===== src/rtl/saes_pkg.sv =====
// Shared definitions for the S-AES decryption datapath: FSM encodings,
// S-box tables, round constants and GF(2^4) helpers.
package saes_pkg;

   // FSM state encodings, listed in execution order.
   localparam logic [3:0] ST_IDLE       = 4'd0;
   localparam logic [3:0] ST_KEYX       = 4'd1;
   localparam logic [3:0] ST_AK2        = 4'd2;
   localparam logic [3:0] ST_ISR1       = 4'd3;
   localparam logic [3:0] ST_INS1_ISSUE = 4'd4;
   localparam logic [3:0] ST_INS1_WAIT  = 4'd5;
   localparam logic [3:0] ST_AK1        = 4'd6;
   localparam logic [3:0] ST_IMC        = 4'd7;
   localparam logic [3:0] ST_ISR2       = 4'd8;
   localparam logic [3:0] ST_INS2_ISSUE = 4'd9;
   localparam logic [3:0] ST_INS2_WAIT  = 4'd10;
   localparam logic [3:0] ST_AK0        = 4'd11;
   localparam logic [3:0] ST_DONE       = 4'd12;

   // Key schedule round constants.
   localparam logic [7:0] RCON1 = 8'h80;
   localparam logic [7:0] RCON2 = 8'h30;

   // S-box tables packed with entry 0 in the top nibble.
   localparam logic [63:0] SBOX_TABLE     = 64'h94ABD1856203CEF7;
   localparam logic [63:0] INV_SBOX_TABLE = 64'hA59B178F6023C4DE;

   function automatic logic [3:0] sbox(input logic [3:0] n);
      return SBOX_TABLE[6'd60 - {n, 2'b00} +: 4];
   endfunction

   function automatic logic [3:0] inv_sbox(input logic [3:0] n);
      return INV_SBOX_TABLE[6'd60 - {n, 2'b00} +: 4];
   endfunction

   // Multiply by x in GF(2^4) modulo x^4+x+1 (x^4 folds back to x+1).
   function automatic logic [3:0] gf_mul2(input logic [3:0] a);
      return {a[2:0], 1'b0} ^ {2'b00, a[3], a[3]};
   endfunction

   // Multiply by 9 = x^3 + 1.
   function automatic logic [3:0] gf_mul9(input logic [3:0] a);
      logic [3:0] m8;
      m8 = gf_mul2(gf_mul2(gf_mul2(a)));
      return m8 ^ a;
   endfunction

endpackage


===== src/rtl/saes_inv_sbox.sv =====
// Four parallel inverse S-box nibble lookups with a registered output.
// One cycle of latency; the data path carries no reset.
module saes_inv_sbox
   import saes_pkg::*;
(
   input  logic        clk,
   input  logic [15:0] din,
   output logic [15:0] dout
);

   // Register the substituted word every cycle.
   always_ff @(posedge clk) begin
      dout <= {inv_sbox(din[15:12]), inv_sbox(din[11:8]),
               inv_sbox(din[7:4]),   inv_sbox(din[3:0])};
   end

endmodule


===== src/rtl/saes_decrypt_core.sv =====
// Sequential S-AES decryption core. One inverse transform per cycle under
// a start/done handshake; inverse substitution goes through a registered
// lookup and waits SBOX_WAIT cycles before latching its result.
// Handshake: start is sampled only in IDLE; done pulses for one cycle with
// pt_out valid in that same cycle; busy covers KEYX through DONE.
module saes_decrypt_core
   import saes_pkg::*;
#(
   parameter int SBOX_WAIT = 2
)(
   input  logic        clk,
   input  logic        rst,
   input  logic        start,
   input  logic [15:0] ct_in,
   input  logic [15:0] key_in,
   output logic        busy,
   output logic        done,
   output logic [15:0] pt_out
);

   localparam int CW = (SBOX_WAIT > 1) ? $clog2(SBOX_WAIT) : 1;
   localparam logic [CW-1:0] WAIT_LAST = CW'(SBOX_WAIT - 1);

   logic [3:0]    state_q;
   logic [15:0]   data_q;
   logic [15:0]   key_q;
   logic [15:0]   k1_q;
   logic [15:0]   k2_q;
   logic [CW-1:0] wait_cnt;
   logic [15:0]   sbox_out;

   logic [7:0]    w0, w1, w2, w3, w4, w5;
   logic [15:0]   isr_data;
   logic [15:0]   imc_data;

   function automatic logic [7:0] sub_nib(input logic [7:0] w);
      return {sbox(w[7:4]), sbox(w[3:0])};
   endfunction

   function automatic logic [7:0] rot_nib(input logic [7:0] w);
      return {w[3:0], w[7:4]};
   endfunction

   // Key expansion from the captured master key; k0 is the key itself.
   always_comb begin
      w0 = key_q[15:8];
      w1 = key_q[7:0];
      w2 = w0 ^ RCON1 ^ sub_nib(rot_nib(w1));
      w3 = w2 ^ w1;
      w4 = w2 ^ RCON2 ^ sub_nib(rot_nib(w3));
      w5 = w4 ^ w3;
   end

   // Inverse ShiftRows swaps s10 and s11; inverse MixColumns per column.
   always_comb begin
      isr_data = {data_q[15:12], data_q[3:0], data_q[7:4], data_q[11:8]};
      imc_data = {gf_mul9(data_q[15:12]) ^ gf_mul2(data_q[11:8]),
                  gf_mul2(data_q[15:12]) ^ gf_mul9(data_q[11:8]),
                  gf_mul9(data_q[7:4])   ^ gf_mul2(data_q[3:0]),
                  gf_mul2(data_q[7:4])   ^ gf_mul9(data_q[3:0])};
   end

   saes_inv_sbox u_inv_sbox (
      .clk  (clk),
      .din  (data_q),
      .dout (sbox_out)
   );

   // Main FSM: sequences the inverse rounds and owns all output registers.
   always_ff @(posedge clk) begin
      if (rst) begin
         state_q  <= ST_IDLE;
         data_q   <= '0;
         key_q    <= '0;
         k1_q     <= '0;
         k2_q     <= '0;
         wait_cnt <= '0;
         pt_out   <= '0;
         busy     <= 1'b0;
         done     <= 1'b0;
      end else begin
         case (state_q)
            ST_IDLE: begin
               done <= 1'b0;
               if (start) begin
                  data_q  <= ct_in;
                  key_q   <= key_in;
                  busy    <= 1'b1;
                  state_q <= ST_KEYX;
               end
            end
            ST_KEYX: begin
               k1_q    <= {w2, w3};
               k2_q    <= {w4, w5};
               state_q <= ST_AK2;
            end
            ST_AK2: begin
               data_q  <= data_q ^ k2_q;
               state_q <= ST_ISR1;
            end
            ST_ISR1: begin
               data_q  <= isr_data;
               state_q <= ST_INS1_ISSUE;
            end
            ST_INS1_ISSUE: begin
               // The lookup registers data_q on this edge.
               wait_cnt <= '0;
               state_q  <= ST_INS1_WAIT;
            end
            ST_INS1_WAIT: begin
               if (wait_cnt == WAIT_LAST) begin
                  data_q  <= sbox_out;
                  state_q <= ST_AK1;
               end else begin
                  wait_cnt <= wait_cnt + 1'b1;
               end
            end
            ST_AK1: begin
               data_q  <= data_q ^ k1_q;
               state_q <= ST_IMC;
            end
            ST_IMC: begin
               data_q  <= imc_data;
               state_q <= ST_ISR2;
            end
            ST_ISR2: begin
               data_q  <= isr_data;
               state_q <= ST_INS2_ISSUE;
            end
            ST_INS2_ISSUE: begin
               wait_cnt <= '0;
               state_q  <= ST_INS2_WAIT;
            end
            ST_INS2_WAIT: begin
               if (wait_cnt == WAIT_LAST) begin
                  data_q  <= sbox_out;
                  state_q <= ST_AK0;
               end else begin
                  wait_cnt <= wait_cnt + 1'b1;
               end
            end
            ST_AK0: begin
               // pt_out and done rise together on entry to DONE.
               data_q  <= data_q ^ key_q;
               pt_out  <= data_q ^ key_q;
               done    <= 1'b1;
               state_q <= ST_DONE;
            end
            ST_DONE: begin
               done    <= 1'b0;
               busy    <= 1'b0;
               state_q <= ST_IDLE;
            end
            default: begin
               state_q <= ST_IDLE;
            end
         endcase
      end
   end

endmodule


===== config.mk =====
export PLATFORM = ihp-sg13g2
export DESIGN_NAME = saes_decrypt_core
export DESIGN_NICKNAME = d
export VERILOG_FILES = /design/src/rtl/saes_pkg.sv /design/src/rtl/saes_inv_sbox.sv /design/src/rtl/saes_decrypt_core.sv
export SDC_FILE = /design/constraint.sdc
export NUM_CORES = 1
export LEC_CHECK = 0
export BUFFER_PORTS_ARGS = -buffer_cell sg13g2_buf_2
export CAP_MARGIN = 20
export CORE_MARGIN = 17
export CORE_UTILIZATION = 45
export CTS_CLUSTER_SIZE = 4
export DETAILED_ROUTE_END_ITERATION = 8
export PLACE_DENSITY = 0.73
export SETUP_SLACK_MARGIN = 0.02
export SLEW_MARGIN = 10
export SYNTH_ARGS = -nofsm -noshare
export SYNTH_HDL_FRONTEND = slang
export SYNTH_SLANG_ARGS = --single-unit

===== constraint.sdc =====
create_clock -name clk -period 1.65 [get_ports clk]
set_input_delay 0 -clock clk [delete_from_list [all_inputs] [get_ports clk]]
set_output_delay 0 -clock clk [all_outputs]
set_load 0.005 [all_outputs]

==> impl_metrics.csv <==
group,metric,value,unit
timing,finalHoldWorstSlack,0.0143,ns
route,initialDrtViolationCount,448,
route,wl_per_cell,25.2,um
yosys,synth_seq_cells,103,
floorplan,core_area,26800,um2
yosys,synthCells,847,
timing,setup_viol,0,
global_routing,grt_max_degree,17,
place,place_ws,0.0332,ns
route,antenna_left,0,
clock_network,clockRootBuffer,"buf_8",
setup_path,critPathLaunchType,"flop",
finish,fin_cells,1086,
clock_network,cts.clk_slew.worst_paths,0.03,ns
yosys,synth.cell_area,12300,um2
status,status,"finished, violations left",
route,routed_wirelength,27.3,mm
setup_path,path_class,"reg -> reg",
job,cap_violations,0,
global_routing,antenna_found_initial,0,
finish,diodes,0,
setup_path,crit_arrival,1.79,ns
yosys,yosysSeqAreaShare,0.410,
status,violations,"fanout limit",
timing,slew_violations,0,
finish,area_growth,20.4,%
timing,fin_crit_sh,0.971,
clock_network,cts_made_buffers,17,
global_routing,grt_usage,0.0920,
timing,fanout_violations,1,
floorplan,die_y,199,um
place,dp_hpwl,21.7,mm
floorplan,num_rows,43,
finish,fin_nets,1114,
power_and_ir_drop,power,7.87,mW
floorplan,io_pins,53,
clock_network,cts.path.max_buffers,2,
finish,final_area,14800,um2
yosys,yosysUniqueCellTypes,38,
timing,fin_ws,0.0475,ns
floorplan,die_area,39700,um2
place,placed_area,13500,um2
setup_path,path_max_fanout,7,
timing,hold_viol,0,
floorplan,initial_core_util,0.460,
place,port_buffers,52,
clock_network,clkSinkCount,103,
global_routing,grt_first_pass_wirelength,42.1,mm
power_and_ir_drop,power_density,532,nW/um2
setup_path,worstPathRequired,1.84,ns
power_and_ir_drop,p_leak,831,nW
floorplan,die_w,199,um
yosys,ys.flop_type,"dfrbpq_1",
timing,period_minus_slack,1.60,ns
finish,n_fill_cell,1473,
min_path,hold_path.class,"in -> reg",
floorplan,num_tap_cells,0,
timing,relSlewSlack,0.871,
timing,max_freq,624,MHz
timing,tightest_slew,0.323,ns
route,drc,0,
clock_network,clk_latency,0.30,ns
route,routed-via-count,6532,
global_routing,gr-total-overflow,0,
clock_network,cts_tree,"built",
route,vias_per_cell,6.01,
place,post-place-cells,1030,
finish,drive_gt1_frac,0.0958,
setup_path,end_kind,"flop",
timing,fin_worst_skew,0.0135,ns
power_and_ir_drop,max-vdd-ir-drop,0.0103,V
global_routing,grt_pass1_vias,6485,
place,gp_congestion,0.493,
route,first_pass_iters,5,
clock_network,h-tree-depth,4,
yosys,avgSynthCellArea,14.5,um2
yosys,yosys_warnings,1,
registers in the layout, summed over array words and instances (netlist names), 4 cells and up:
| name | cells |
|---|---|
| u_inv_sbox.dout | 16 |
| data_q | 16 |
| state_q | 4 |
| pt_out | 16 |
| k2_q | 16 |
| key_q | 16 |
| k1_q | 16 |
where the power goes:
part	internal [mW]	total, mW	switching [mW]
Sequential	3.80	3.98	0.175
Combinational	0.691	1.67	0.979
Clock	1.47	2.22	0.752
Total	5.96	7.87	1.91
path summary, 6_finish.rpt:
kind | from | to | slack, ns | depth (start not counted)
max | key_q[3]$_SDFFE_PP0P_ | k2_q[3]$_SDFFE_PP0P_ | 0.05 | 9
max reg2reg | key_q[3]$_SDFFE_PP0P_ | k2_q[3]$_SDFFE_PP0P_ | 0.05 | 9
min | rst | k1_q[10]$_SDFFE_PP0P_ | 0.01 | 3
min reg2reg | k2_q[4]$_SDFFE_PP0P_ | k2_q[4]$_SDFFE_PP0P_ | 0.29 | 2
final cells by class:
cell class	instances	area, um2	share of cell area
tie cells	103	748	0.0505
multi-input cells	640	6360	0.430
inverters	28	154	0.0104
repair buffers	186	1690	0.114
clock buffers	17	749	0.0506
flip-flops and latches	103	5050	0.341
clock inverters	9	49.0	0.00331
cells in the final DEF (no fill, tap or decap), types with 4 or more instances in the layout:
master and count:
nor2_1 103, tiehi 103, dfrbpq_1 99, buf_1 96
a21oi_1 90, nand2_1 88, o21ai_1 68, buf_2 64
xnor2_1 47, inv_1 36, a22oi_1 33, nand3_1 24
dlygate4sd3_1 21, a221oi_1 20, nor3_1 19, mux2_1 18
xor2_1 18, nand4_1 17, nor2b_1 16, buf_16 16
nand2b_1 14, a21o_1 13, and2_1 13, or2_1 6
buf_4 5, nand3b_1 4, or3_1 4, and3_1 4
dfrbpq_2 4
cells in the mapped netlist, types with 2 or more instances:
cell type,n,area (um2)
or2_1,6,54.4
nor3_1,19,172
nor2b_1,16,145
dfrbpq_1,103,5050
mux2_1,18,327
a22oi_1,33,358
nand3b_1,4,50.8
nand4_1,17,185
buf_2,9,81.6
buf_4,6,87.1
nor4_1,3,32.7
and2_1,14,127
and4_1,4,58.1
inv_1,27,147
a221oi_1,20,290
and3_1,4,50.8
a21o_1,14,178
xor2_1,18,261
buf_16,2,90.7
buf_1,53,385
nand2_1,90,653
buf_8,5,118
or4_1,3,43.5
or3_1,4,50.8
o21ai_1,68,617
xnor2_1,47,682
nand3_1,24,218
a21oi_1,90,816
nand2b_1,15,136
nor2_1,103,748
through the flow:
stage          utilization  setup TNS, ns
6_report             0.553              0
5_1_grt              0.553        -0.0168
4_1_cts              0.548              0
3_5_place_dp         0.506              0
3_3_place_gp         0.506              0
2_1_floorplan            -              0
worst max-delay path: stages, from the launching register on:
cell	delay [ns]
dfrbpq_1	0.24
buf_2	0.18
nand3b_1	0.11
a21o_1	0.16
a21o_1	0.14
and2_1	0.13
o21ai_1	0.11
a22oi_1	0.15
and4_1	0.14
or3_1	0.13
kinds of logic after synthesis:
group,synth area share
other,0.000590
XOR/XNOR,0.0767
multiplexers,0.0266
AND/OR/NAND/NOR,0.226
flip-flops,0.410
buffers and inverters,0.0745
AO/OA/AOI/OAI,0.185
per-layer routing:
layer,share of wire,GRT usage,wire (um),vias to the layer above
Metal1,-,-,-,3358
Metal2,0.50,0.216,13700,2973
Metal3,0.46,0.155,12500,195
Metal4,0.038,0.00301,1030,6
Metal5,0.0027,0,74,-
repair_timing:
item	CTS	global route
setup buffers	0	9
hold buffers	21	0
endpoints found under the hold margin	21	0
endpoints found under the setup margin	0	21
gates resized for setup	0	20
Note: power is estimated with default switching activity, not from simulation.
